<file path="config.mk">
export PLATFORM = asap7
export DESIGN_NAME = csr_rmw_unit_flat
export DESIGN_NICKNAME = d
export VERILOG_FILES = /design/src/rtl/csr_rmw_unit_if.sv /design/src/rtl/csr_rmw_unit.sv /design/src/flat_wrapper.sv
export SDC_FILE = /design/constraint.sdc
export NUM_CORES = 1
export LEC_CHECK = 0
export ABC_AREA = 1
export ABC_CLOCK_PERIOD_IN_PS = 390
export BUFFER_PORTS_ARGS = -buffer_cell BUFx2_ASAP7_75t_R
export CORE_UTILIZATION = 52
export CORNER = WC
export CTS_CLUSTER_SIZE = 10
export DETAILED_ROUTE_END_ITERATION = 10
export PLACE_DENSITY = 0.82
export SLEW_MARGIN = 20
export SYNTH_ARGS = -nofsm -noshare
export SYNTH_HDL_FRONTEND = slang
export SYNTH_SLANG_ARGS = --single-unit
</file>
<file path="constraint.sdc">
# times in ps, capacitances in fF
create_clock -name clk_i -period 390 [get_ports clk_i]
set_input_delay 78 -clock clk_i [delete_from_list [all_inputs] [get_ports clk_i]]
set_output_delay 78 -clock clk_i [all_outputs]
set_load 3 [all_outputs]
</file>
<file path="src/rtl/csr_rmw_unit_if.sv">
// Request/response handshake bundle between an instruction pipeline and csr_rmw_unit.
interface csr_rmw_unit_if #(
    parameter int unsigned C_XLEN = 32
);
    localparam int unsigned ADDR_W = 12;

    logic              req_valid_i;
    logic              req_ready_o;
    logic [1:0]        req_op_i;
    logic              req_imm_i;
    logic [ADDR_W-1:0] req_addr_i;
    logic [C_XLEN-1:0] req_src_i;
    logic              req_src_zero_i;
    logic              req_rd_zero_i;

    logic              rsp_valid_o;
    logic              rsp_ready_i;
    logic [C_XLEN-1:0] rsp_data_o;
    logic              rsp_exc_o;

    modport master (
        output req_valid_i, req_op_i, req_imm_i, req_addr_i, req_src_i,
               req_src_zero_i, req_rd_zero_i, rsp_ready_i,
        input  req_ready_o, rsp_valid_o, rsp_data_o, rsp_exc_o
    );

    modport slave (
        input  req_valid_i, req_op_i, req_imm_i, req_addr_i, req_src_i,
               req_src_zero_i, req_rd_zero_i, rsp_ready_i,
        output req_ready_o, rsp_valid_o, rsp_data_o, rsp_exc_o
    );
endinterface

</file>
<file path="src/rtl/csr_rmw_unit.sv">
// CSR read-modify-write sequencer (CSRRW/CSRRS/CSRRC): IDLE -> READ -> WRITE -> RESP.
// Optional macro CSR_RMW_RO_CHECK_EN: flag writes to addr[11:10]=2'b11 locally as illegal.
module csr_rmw_unit #(
    parameter int unsigned C_XLEN = 32
) (
    input  logic              clk_i,
    input  logic              resetb_i,
    input  logic              clk_en_i,
    csr_rmw_unit_if.slave     bus,
    output logic              csr_rd_o,
    output logic [11:0]       csr_rd_addr_o,
    input  logic [C_XLEN-1:0] csr_rd_data_i,
    input  logic              csr_illegal_rd_i,
    output logic              csr_wr_o,
    output logic [11:0]       csr_wr_addr_o,
    output logic [C_XLEN-1:0] csr_wr_data_o,
    input  logic              csr_illegal_wr_i
);
    localparam int unsigned ADDR_W = 12;
    localparam int unsigned UIMM_W = 5;

    localparam logic [1:0] OP_ILL = 2'b00;
    localparam logic [1:0] OP_RW  = 2'b01;
    localparam logic [1:0] OP_RS  = 2'b10;
    localparam logic [1:0] OP_RC  = 2'b11;

    typedef enum logic [1:0] {
        S_IDLE  = 2'd0,
        S_READ  = 2'd1,
        S_WRITE = 2'd2,
        S_RESP  = 2'd3
    } state_t;

    state_t              state;
    state_t              state_nxt;

    logic [1:0]          op_q;
    logic [ADDR_W-1:0]   addr_q;
    logic [C_XLEN-1:0]   src_q;
    logic [C_XLEN-1:0]   old_q;
    logic                src_zero_q;
    logic                rd_zero_q;
    logic                exc_q;

    logic                accept_c;
    logic                read_en_c;
    logic                rd_exc_c;
    logic                wr_suppress_c;
    logic                ro_hit_c;
    logic                wr_exc_c;
    logic [C_XLEN-1:0]   src_fmt_c;
    logic [C_XLEN-1:0]   new_val_c;

    assign accept_c = (state == S_IDLE) && bus.req_valid_i && clk_en_i;

    // Immediate forms carry a 5-bit zero-extended uimm in the low source bits.
    assign src_fmt_c = bus.req_imm_i ? C_XLEN'(bus.req_src_i[UIMM_W-1:0]) : bus.req_src_i;

    // CSRRW with rd=x0 must not cause read side effects.
    assign read_en_c = !((op_q == OP_RW) && rd_zero_q);
    assign rd_exc_c  = (op_q == OP_ILL) || (read_en_c && csr_illegal_rd_i);

    assign wr_suppress_c = exc_q || (((op_q == OP_RS) || (op_q == OP_RC)) && src_zero_q);

`ifdef CSR_RMW_RO_CHECK_EN
    assign ro_hit_c = (addr_q[ADDR_W-1:ADDR_W-2] == 2'b11);
`else
    assign ro_hit_c = 1'b0;
`endif

    // A local read-only hit already flags the write, so csr_illegal_wr_i is moot there.
    assign wr_exc_c = !wr_suppress_c && (ro_hit_c || csr_illegal_wr_i);

    always_comb begin
        new_val_c = old_q & ~src_q;
        case (op_q)
            OP_RW:   new_val_c = src_q;
            OP_RS:   new_val_c = old_q | src_q;
            OP_RC:   new_val_c = old_q & ~src_q;
            default: new_val_c = old_q & ~src_q;
        endcase
    end

    // State register; clk_en_i low freezes the sequence.
    always_ff @(posedge clk_i or negedge resetb_i) begin
        if (!resetb_i) begin
            state <= S_IDLE;
        end else if (clk_en_i) begin
            state <= state_nxt;
        end
    end

    // Next-state logic.
    always_comb begin
        state_nxt = state;
        case (state)
            S_IDLE:  if (bus.req_valid_i) state_nxt = S_READ;
            S_READ:  state_nxt = S_WRITE;
            S_WRITE: state_nxt = S_RESP;
            S_RESP:  if (bus.rsp_ready_i) state_nxt = S_IDLE;
            default: state_nxt = S_IDLE;
        endcase
    end

    // Output decode; strobes are qualified by clk_en_i so a frozen cycle issues nothing.
    always_comb begin
        bus.req_ready_o  = 1'b0;
        bus.rsp_valid_o  = 1'b0;
        bus.rsp_data_o   = '0;
        bus.rsp_exc_o    = 1'b0;
        csr_rd_o         = 1'b0;
        csr_wr_o         = 1'b0;
        csr_rd_addr_o    = addr_q;
        csr_wr_addr_o    = addr_q;
        csr_wr_data_o    = new_val_c;
        case (state)
            S_IDLE:  bus.req_ready_o = resetb_i;
            S_READ:  csr_rd_o = clk_en_i && read_en_c;
            S_WRITE: csr_wr_o = clk_en_i && !wr_suppress_c && !ro_hit_c;
            S_RESP: begin
                bus.rsp_valid_o = 1'b1;
                bus.rsp_exc_o   = exc_q;
                bus.rsp_data_o  = exc_q ? '0 : old_q;
            end
            default: ;
        endcase
    end

    // Transaction context and captured old value.
    always_ff @(posedge clk_i or negedge resetb_i) begin
        if (!resetb_i) begin
            op_q       <= OP_ILL;
            addr_q     <= '0;
            src_q      <= '0;
            old_q      <= '0;
            src_zero_q <= 1'b0;
            rd_zero_q  <= 1'b0;
            exc_q      <= 1'b0;
        end else if (clk_en_i) begin
            if (accept_c) begin
                op_q       <= bus.req_op_i;
                addr_q     <= bus.req_addr_i;
                src_q      <= src_fmt_c;
                src_zero_q <= bus.req_src_zero_i;
                rd_zero_q  <= bus.req_rd_zero_i;
                exc_q      <= 1'b0;
            end else if (state == S_READ) begin
                old_q <= read_en_c ? csr_rd_data_i : '0;
                exc_q <= rd_exc_c;
            end else if (state == S_WRITE) begin
                exc_q <= exc_q || wr_exc_c;
            end
        end
    end
endmodule

</file>
<file path="src/flat_wrapper.sv">
// flat-port wrapper written by rule: the top's interface ports become plain ports
module csr_rmw_unit_flat 
#(
    parameter int unsigned C_XLEN = 32
)
  (clk_i, resetb_i, clk_en_i, csr_rd_o, csr_rd_addr_o, csr_rd_data_i, csr_illegal_rd_i, csr_wr_o, csr_wr_addr_o, csr_wr_data_o, csr_illegal_wr_i, bus_req_valid_i, bus_req_op_i, bus_req_imm_i, bus_req_addr_i, bus_req_src_i, bus_req_src_zero_i, bus_req_rd_zero_i, bus_rsp_ready_i, bus_req_ready_o, bus_rsp_valid_o, bus_rsp_data_o, bus_rsp_exc_o);
  csr_rmw_unit_if #(.C_XLEN(C_XLEN)) bus_i ();
  input  logic clk_i;
  input  logic resetb_i;
  input  logic clk_en_i;
  output logic csr_rd_o;
  output logic [11:0] csr_rd_addr_o;
  input  logic [C_XLEN-1:0] csr_rd_data_i;
  input  logic csr_illegal_rd_i;
  output logic csr_wr_o;
  output logic [11:0] csr_wr_addr_o;
  output logic [C_XLEN-1:0] csr_wr_data_o;
  input  logic csr_illegal_wr_i;
  input wire logic [$bits(bus_i.req_valid_i)-1:0] bus_req_valid_i;
  input wire logic [$bits(bus_i.req_op_i)-1:0] bus_req_op_i;
  input wire logic [$bits(bus_i.req_imm_i)-1:0] bus_req_imm_i;
  input wire logic [$bits(bus_i.req_addr_i)-1:0] bus_req_addr_i;
  input wire logic [$bits(bus_i.req_src_i)-1:0] bus_req_src_i;
  input wire logic [$bits(bus_i.req_src_zero_i)-1:0] bus_req_src_zero_i;
  input wire logic [$bits(bus_i.req_rd_zero_i)-1:0] bus_req_rd_zero_i;
  input wire logic [$bits(bus_i.rsp_ready_i)-1:0] bus_rsp_ready_i;
  output wire logic [$bits(bus_i.req_ready_o)-1:0] bus_req_ready_o;
  output wire logic [$bits(bus_i.rsp_valid_o)-1:0] bus_rsp_valid_o;
  output wire logic [$bits(bus_i.rsp_data_o)-1:0] bus_rsp_data_o;
  output wire logic [$bits(bus_i.rsp_exc_o)-1:0] bus_rsp_exc_o;
  assign bus_i.req_valid_i = bus_req_valid_i;
  assign bus_i.req_op_i = bus_req_op_i;
  assign bus_i.req_imm_i = bus_req_imm_i;
  assign bus_i.req_addr_i = bus_req_addr_i;
  assign bus_i.req_src_i = bus_req_src_i;
  assign bus_i.req_src_zero_i = bus_req_src_zero_i;
  assign bus_i.req_rd_zero_i = bus_req_rd_zero_i;
  assign bus_i.rsp_ready_i = bus_rsp_ready_i;
  assign bus_req_ready_o = bus_i.req_ready_o;
  assign bus_rsp_valid_o = bus_i.rsp_valid_o;
  assign bus_rsp_data_o = bus_i.rsp_data_o;
  assign bus_rsp_exc_o = bus_i.rsp_exc_o;
  csr_rmw_unit #(.C_XLEN(C_XLEN)) u_core (.clk_i(clk_i), .resetb_i(resetb_i), .clk_en_i(clk_en_i), .bus(bus_i), .csr_rd_o(csr_rd_o), .csr_rd_addr_o(csr_rd_addr_o), .csr_rd_data_i(csr_rd_data_i), .csr_illegal_rd_i(csr_illegal_rd_i), .csr_wr_o(csr_wr_o), .csr_wr_addr_o(csr_wr_addr_o), .csr_wr_data_o(csr_wr_data_o), .csr_illegal_wr_i(csr_illegal_wr_i));
endmodule
</file>
==> results of run 1 <==
==> metrics by stage <==
step	instance area, sq um	setup WS, ps	total power (uW)
after floorplan	71.9	1.63	999
after global placement	85.9	24.0	1180
after detailed placement	85.9	16.0	1190
after CTS	90.6	-76.5	1370
after global routing	95.2	-93.9	1520
final	95.2	-78.3	1470
==> cell families after synthesis <==
kind of cell | Yosys count | synth area share [%]
and+or+nand+nor | 186 | 24.2
AOI/OAI and AO/OA | 125 | 19.9
buffers and inverters | 98 | 9.58
DFF | 83 | 46.1
xor gates and xnor gates | 1 | 0.235
other | 1 | 0.0640
==> synthesized netlist by cell type, types with 2 or more instances <==
cell / instances
DFFASRHQNx1: 83
NOR2x1: 83
BUFx3: 6
BUFx6f: 8
NAND2x1: 36
NOR2x2: 2
AO21x1: 52
INVx1: 53
AND3x1: 35
OAI22x1: 33
BUFx2: 27
AND2x2: 28
AOI21x1: 3
BUFx4f: 2
OAI21x1: 7
AO21x2: 29
==> worst register-to-register path, stage delays in order, from the launching register on <==
cell and delay [ps]:
DFFASRHQNx1 114, BUFx3 47, BUFx6f 33, NAND2x2 25, NOR2x2 38, BUFx6f 42, BUFx12f 30, NOR2x1 20
AO21x1 26
==> placed cells by master (no fill, tap or decap), types with 2 or more instances in the layout <==
master / synthesis / final
BUFx8: 0 / 3
OAI21x1: 7 / 7
BUFx12f: 1 / 16
AO21x1: 52 / 52
AND3x1: 35 / 34
BUFx4f: 2 / 4
NAND2x1: 36 / 36
NOR2x1: 83 / 82
BUFx4: 0 / 10
TIEHIx1: 1 / 83
BUFx2: 27 / 121
AOI21x1: 3 / 3
DFFASRHQNx1: 83 / 83
AO21x2: 29 / 29
BUFx6f: 8 / 19
OAI22x1: 33 / 33
BUFx3: 6 / 74
AND2x2: 28 / 27
NOR2x2: 2 / 3
AND2x4: 1 / 2
INVx1: 53 / 51
INVx3: 1 / 2
==> state kept, by name, indices dropped and copies added, names as in the netlist <==
signal and count:
u_core.exc_q 1, u_core.state 2, u_core.src_q 32, u_core.old_q 32
u_core.csr_rd_addr_o 12, u_core.src_zero_q 1, u_core.rd_zero_q 1, u_core.op_q 2
==> power breakdown <==
part / leakage, uW / total [uW] / switching [uW] / internal [uW]
Sequential: 0.188 / 417 / 92.3 / 324
Clock: 0.0301 / 124 / 61.8 / 61.9
Combinational: 0.928 / 926 / 464 / 461
Total: 1.15 / 1470 / 618 / 847
==> worst paths after layout <==
check / startpoint / end / slack, ps
min reg2reg: u_core.rd_zero_q / u_core.rd_zero_q / 110
max in group asynchronous: resetb_i / u_core.state[1] / 235
min: bus_req_addr_i[1] / u_core.csr_rd_addr_o[1] / 12
max: u_core.op_q[0] / csr_wr_data_o[29] / -78
min in group asynchronous: resetb_i / u_core.old_q[15] / 25
max reg2reg: u_core.state[1] / u_core.csr_rd_addr_o[6] / -11
==> layout make-up <==
cell class | count | area [sq um] | area share [%]
tie cells | 83 | 3.63 | 3.81
clock buffers | 13 | 1.65 | 1.73
multi-input cells | 312 | 30.5 | 32.1
flip-flops and latches | 83 | 31.5 | 33.1
inverters | 54 | 2.45 | 2.57
repair buffers | 236 | 22.9 | 24.1
clock inverters | 1 | 0.0729 | 0.0766
well taps | 84 | 2.45 | 2.57
==> routing by layer <==
layer,up-vias,track usage [%],part of all wire [%]
M1,2065,-,-
M2,2920,24.0,33
M3,468,22.2,48
M4,87,4.62,14
M5,0,3.87,4.0
M6,0,0,0
M7,-,0,0
==> what timing repair did <==
action	4_1_cts	5_1_grt
pin swaps	2	9
hold endpoints to repair	1	1
hold buffers	1	1
resized for setup	67	75
setup buffers	10	14
cloned	2	9
setup endpoints to repair	69	135
==> flow_summary.toml, run 1 <==
[power]
vdd_drop_max_mv = 5.97
p_per_area_mw_per_mm2 = 15400
leakage_uw = 1.15

[setup_path]
cpPeakStageDelay_ps = 101
cp.arrival_ps = 390
critical_path.slowest_cell = "DFFASRHQNx1"
critPathMaxFanout = 5
critPathKind = "register to primary output"
cp_data_required_time_ps = 312
cp_num_cells = 5
worstPathCellList = "XNOR2x2, BUFx6f, BUFx12f, OAI22x1, BUFx3"
critPathTopFamily = "buffers and inverters"
cp_num_buf_inv = 3
cp-end-kind = "primary output"
start_kind = "register"
ff2ff_path_depth = 8

[placement]
port_buffers = 180
dp_cells = 818
place_congestion = 0.540
hpwl_microns = 1190

[yosys]
synth_area_leader_cell = "DFFASRHQNx1"
avgSynthCellArea_sq_um = 0.138
ys_async_sr_fraction_pct = 100
synth_cell_types = 23
yosys_warnings = 1
ys_seq_elements = 83
synth-seq-area-share_pct = 46.1
syn_inst = 494
synth_ff_type = "DFFASRHQNx1"
syn_area_sq_um = 68.3
yosysTopAreaCellShare_pct = 46.1
netlist_top_cells_area = "DFFASRHQNx1 46%, NOR2x1 11%, OAI22x1 7.0%"

[die]
rows = 42
dieArea_sq_um = 181
initial_utilization_pct = 52.9
core-area_sq_um = 129
die_w_microns = 13.5
io_pins = 181
die_h_microns = 13.5

[clock_network]
cts_made_buffers = 9
clk_latency_ps = 91
htreeDepth = 3
cts_buffer_depth = 2
path_clk_slew_ps = 37
cts_tree = "done"
clock-sinks = 83
cts.root.buffer_cell = "BUFx4"

[global_routing]
grt_overflow_total = 0
grt_usage_pct = 11.1
grt_pass1_vias = 5240
grt_first_pass_wirelength_microns = 2540
grt_max_degree = 83

[drt]
drt_pass1_iterations = 3
vias_per_cell = 6.40
wl_per_cell_microns = 1.98
vias = 5540
antenna_left = 0
drt_iter0_markers = 143
wl_microns = 1710
drc = 0
m3WireLength_microns = 830
routed-wl-m4_microns = 246
drt-m2-wl_microns = 567

[layout]
antenna_cells = 0
stdcell_count = 866
area_growth_pct = 39.3
fin_nets = 867
drive_gt1_share_pct = 40.7
fin_util_pct = 73.7
num-fill-cells = 637

[sta]
timing.hold.ws_ps = 11.9
finalMaxSlewViolations = 0
period_share_pct = 120
worstMarginPinSlew_ps = 195
finalCriticalPeriod_ps = 468
fmax_ghz = 2.14
fin_setup_tns_ps = -4730
skew_ps = 5.50
setup_slack_ps = -78.3
hold_violations = 0
slew_headroom_pct = 39.1
finalSetupViolCount = 115
rsz0062_at_grt = "true"

[worst_hold_path]
worstHoldPathType = "primary input to register"
min_path_cells = 2

[run_status]
status = "finished with violations"
violations = "setup timing"

[run]
max_cap_violations = 0
Note: power is estimated with default switching activity, not from simulation.
==> inputs of run 2 (changes only) <==
- CORE_ASPECT_RATIO: not set -> 1.25
- CORE_UTILIZATION: 52 -> 53
- CTS_BUF_LIST: not set -> BUFx8_ASAP7_75t_R
- PLACE_DENSITY: 0.82 -> 0.83
==> run 2 against run 1 <==
Effect of this change: the flow still finishes with violations (setup timing); setup slack better by 21 ps; critical path depth down 1; design area up 2.8%; clock-buffer cell count down 3; cell count up 1.4%; largest power group unchanged; first-iteration DRC count down 20%; largest cell class is now multi-input gates; total power up 1.8%.
==> flow_summary.toml, run 2 (synthesized netlist as in run 1, its figures left out) <==
[run_status]
status = "finished with violations"
violations = "setup timing"

[global_routing]
top_usage_layer = "M3"
grt_pass1_vias = 5315
m4_usage_pct = 4.37
grt_usage_pct = 11.3
grt_overflow_total = 0
m3_usage_pct = 23.8
grt_first_pass_wirelength_microns = 2590
use_m2_pct = 22.9
grt_max_degree = 84

[sta]
worstMarginPinSlew_ps = 219
slew_headroom_pct = 31.6
hold_violations = 0
fin_setup_tns_ps = -4405
skew_ps = 4.02
rsz0062_at_grt = "true"
fmax_ghz = 2.24
period_share_pct = 115
finalMaxSlewViolations = 0
finalCriticalPeriod_ps = 447
finalSetupViolCount = 118
setup_slack_ps = -57.0

[layout]
drive_gt1_share_pct = 45.9
fin_nets = 870
mostFrequentLayoutCell = "BUFx2"
final_cell_mix = "119 x BUFx2, 83 x DFFASRHQNx1, 83 x TIEHIx1"
fin_util_pct = 78.0
antenna_cells = 0
stdcell_count = 878
area_growth_pct = 43.1

[power]
power_frac_comb_pct = 61.9
swShare_pct = 43.0
p_seq_share_pct = 29.0
p_int_uw = 849
p_sw_uw = 643
leakage_uw = 1.19
total_power_uw = 1490
p_per_area_mw_per_mm2 = 15300
pwr-share-clk_pct = 9.1
vdd_drop_max_mv = 6.92

[clock_network]
clk_latency_ps = 75
cts_buffer_depth = 2
clock-sinks = 83
path_clk_slew_ps = 24
cts.root.buffer_cell = "BUFx8"
htreeDepth = 3
cts_tree = "done"
cts_made_buffers = 9

[placement]
place_congestion = 0.558
dp_cells = 827
port_buffers = 180
hpwl_microns = 1230

[worst_hold_path]
min_to = "u_core.csr_rd_addr_o[10]"
worstHoldPathType = "primary input to register"
min_path_cells = 2
hold_start = "bus_req_addr_i[10]"

[drt]
drt_pass1_iterations = 3
vias = 5688
routed-wl-m4_microns = 212
drt-m2-wl_microns = 546
antenna_left = 0
vias_per_cell = 6.48
wl_per_cell_microns = 2.03
drt_iter0_markers = 114
drc = 0
wl_microns = 1790
m3WireLength_microns = 937

[setup_path]
critPathMaxFanout = 18
start_kind = "register"
r2r-start = "u_core.state[0]"
ff2ff_path_depth = 9
critPathTopFamily = "flip-flops"
r2r_setup_slack_ps = -34
cp-end-kind = "primary output"
worstPathCellList = "XNOR2x2, BUFx12f, OAI22x1, BUFx3"
cpPeakStageDelay_ps = 105
r2r-end = "u_core.src_q[11]"
critical_path.slowest_cell = "DFFASRHQNx1"
critPathKind = "register to primary output"
cp_data_required_time_ps = 312
cp_num_buf_inv = 2
cp.arrival_ps = 369
crit_start = "u_core.op_q[1]"

[die]
core-area_sq_um = 125
initial_utilization_pct = 54.5
io_pins = 181
die_h_microns = 14.7
dieArea_sq_um = 179
die_w_microns = 12.2
rows = 46

[run]
max_cap_violations = 0
==> run 2: cell types whose count changed in the layout (fill, tap and decap cells not counted), sizes merged <==
| cell | before | now |
|---|---|---|
| INV | 55 | 59 |
| BUF | 249 | 248 |
| NOR2 | 85 | 86 |
==> run 2: layout make-up <==
type                       count  area [sq um]
clock buffer                  10          1.75
tie                           83          3.63
clock inverter                 5         0.277
timing repair buffer         238          22.5
inverter                      54          2.42
sequential                    83          31.5
fill                         598          27.6
tap                           92          2.68
multi-input combinational    313          33.1
==> run 2: repair_timing <==
item | in CTS | in global routing
setup endpoints to repair | 69 | 152
hold buffers | 0 | 0
setup buffers | 10 | 11
cloned | 2 | 14
gates resized for setup | 108 | 96
pin swaps | 3 | 5
==> run 2: power by group through the flow <==
stage / clock network (uW) / logic, uW / registers [uW]
after floorplan: 0 / 587 / 411
after global placement: 0 / 762 / 418
after detailed placement: 0 / 773 / 421
after CTS: 136 / 858 / 417
after global routing: 142 / 960 / 439
final: 136 / 924 / 433
==> run 2: routing by layer <==
metal / up-vias / share of wire [%]
M5: 0 / 5.0
M1: 2073 / -
M2: 3040 / 31
M7: - / 0
M4: 107 / 12
M3: 468 / 52
M6: 0 / 0
==> run 2: per-stage QoR <==
stage | hold slack, ps | instance area (sq um) | setup WS (ps)
finish | 31.0 | 97.8 | -57.0
CTS | 29.8 | 91.3 | -56.1
global placement | 113 | 86.0 | 17.8
detailed placement | 114 | 86.0 | 12.0
global route | 27.9 | 97.8 | -67.6
floorplan | 49.8 | 71.9 | 1.63
==> run 2: how the worst max path moves through the flow <==
| stage | depth (start not counted) | slack (ps) | end |
|---|---|---|---|
| 4_1_cts | 4 | -56 | csr_wr_data_o[28] |
| 3_3_place_gp | 4 | 18 | bus_rsp_data_o[14] |
| 5_1_grt | 4 | -68 | csr_wr_data_o[28] |
| 3_5_place_dp | 4 | 12 | bus_rsp_data_o[9] |
| 6_report | 4 | -57 | csr_wr_data_o[17] |
| 2_1_floorplan | 3 | 2 | bus_rsp_data_o[10] |
==> inputs of run 3 (changes only) <==
- BUFFER_PORTS_ARGS: -buffer_cell BUFx2_ASAP7_75t_R -> not set
- CORE_UTILIZATION: 53 -> 65
- DONT_BUFFER_PORTS: not set -> 1
- PLACE_DENSITY: 0.83 -> 0.84
==> run 3 against run 2 <==
Effect of this change: the flow still finishes with violations (setup timing); core utilization hardly changed; design area fell by 17%; clock skew is 1.8 ps higher; largest power group unchanged; setup slack better by 17 ps; worst hold slack worse by 27 ps; die area shrank 16%; total power down 14%; sequential cell count did not move; critical path depth is 1 lower; sequential share of layout area increased by 6.8 points; critical path type unchanged; combinational power fell by 21%; global-route usage grew 0.63 points.
==> flow_summary.toml, run 3 (synthesized netlist as in run 1, its figures left out) <==
[clock_network]
cts.root.buffer_cell = "BUFx8"
clk_latency_ps = 77
cts_tree = "done"
clock-sinks = 83
htreeDepth = 3
path_clk_slew_ps = 25
cts_made_buffers = 9
cts_buffer_depth = 2

[run]
max_cap_violations = 0

[sta]
hold_violations = 0
worstMarginPinSlew_ps = 165
period_share_pct = 110
setup_slack_ps = -39.9
finalSetupViolCount = 67
rsz0062_at_grt = "true"
finalCriticalPeriod_ps = 430
skew_ps = 5.85
fin_setup_tns_ps = -2144
finalMaxSlewViolations = 0
slew_headroom_pct = 48.4
fmax_ghz = 2.33

[die]
die_w_microns = 11.2
initial_utilization_pct = 66.0
core-area_sq_um = 103
dieArea_sq_um = 150
io_pins = 181
rows = 42
die_h_microns = 13.5

[setup_path]
worstPathCellList = "XNOR2x2, BUFx12f, OAI22x1"
cp.arrival_ps = 352
cp_data_required_time_ps = 312
cpPeakStageDelay_ps = 102
cp-end-kind = "primary output"
cp_num_buf_inv = 1
critPathTopFamily = "flip-flops"
critical_path.slowest_cell = "DFFASRHQNx1"
critPathMaxFanout = 20
start_kind = "register"
critPathKind = "register to primary output"

[power]
vdd_drop_max_mv = 8.47
leakage_uw = 0.806
total_power_uw = 1290
p_per_area_mw_per_mm2 = 16000

[drt]
vias = 4643
drt_pass1_iterations = 2
wl_per_cell_microns = 2.24
wl_microns = 1490
drt_iter0_markers = 97
drc = 0
vias_per_cell = 6.99
antenna_left = 0

[placement]
hpwl_microns = 1030
place_congestion = 0.553
port_buffers = 0
place_area_sq_um = 71.9

[layout]
seqCellArea_sq_um = 31.5
area_growth_pct = 18.1
multi_input_area_sq_um = 34.5
fin_util_pct = 78.0
drive_gt1_share_pct = 25.3
final_cell_mix = "83 x DFFASRHQNx1, 83 x TIEHIx1, 82 x NOR2x1"
antenna_cells = 0
num-fill-cells = 442
fin_nets = 663
final_cell_area_sq_um = 80.7

[global_routing]
grt_usage_pct = 11.9
grt_pass1_vias = 4450
grt_first_pass_wirelength_microns = 2240
top_usage_layer = "M3"
use_m2_pct = 23.8
m4_usage_pct = 5.36
m3_usage_pct = 23.9
grt_overflow_total = 0
grt_max_degree = 84

[run_status]
violations = "setup timing"
status = "finished with violations"

[worst_hold_path]
worstHoldPathType = "primary input to register"
[run 3: changes by cell type in the layout (fill, tap and decap cells not counted), moves of 5 or more]
cell    previous run  this run
NOR2x2            46         3
BUFx2            119        10
AND3x4             1        32
BUFx6f            29         8
BUFx3             74         5
BUFx4f             5         0
AND3x1            34         1
NOR2x1            40        82
[run 3: path summary, 6_finish.rpt]
path                                         start                      end  slack, ps  cells past startpoint
max in group asynchronous                 resetb_i  u_core.csr_rd_addr_o[6]        315                      1
max reg2reg                        u_core.state[1]          u_core.src_q[5]         14                      6
min in group asynchronous                 resetb_i         u_core.old_q[24]         24                      1
min reg2reg                u_core.csr_rd_addr_o[0]  u_core.csr_rd_addr_o[0]        112                      2
max                                 u_core.op_q[1]        csr_wr_data_o[13]        -40                      3
min                              bus_req_addr_i[0]  u_core.csr_rd_addr_o[0]          4                      1
[run 3: per-layer routing]
metal	vias up	routed length (microns)
M5	0	110
M2	2446	440
M6	0	0
M7	-	0
M1	1661	-
M3	412	729
M4	124	206
[run 3: area by class of cell]
type | count | area share (%)
clock inverters | 6 | 0.488
well taps | 84 | 3.04
flip-flops and latches | 83 | 39.0
repair buffers | 30 | 5.06
tie cells | 83 | 4.50
clock buffers | 10 | 2.17
inverters | 54 | 2.98
multi-input cells | 314 | 42.8
[run 3: metrics by stage]
stage               hold WS (ps)  worst slack, ps  cells
detailed placement          51.5             22.3    632
floorplan                   49.8             1.63    576
finish                      4.06            -39.9    664
global placement            51.7             24.0    632
global route                1.18            -50.1    664
CTS                         4.28            -36.5    662
[run 3: power by group]
group,internal (uW),switching (uW),total (uW)
sequential,326,91.4,417
combinational,298,435,734
clock,72.0,67.4,139
[run 3: what timing repair did]
item                       CTS  global route
hold buffers                 1             0
setup buffers                8             1
pin swaps                    7             5
hold endpoints to repair    83             0
gates cloned                 5             1
setup endpoints to repair   67            86
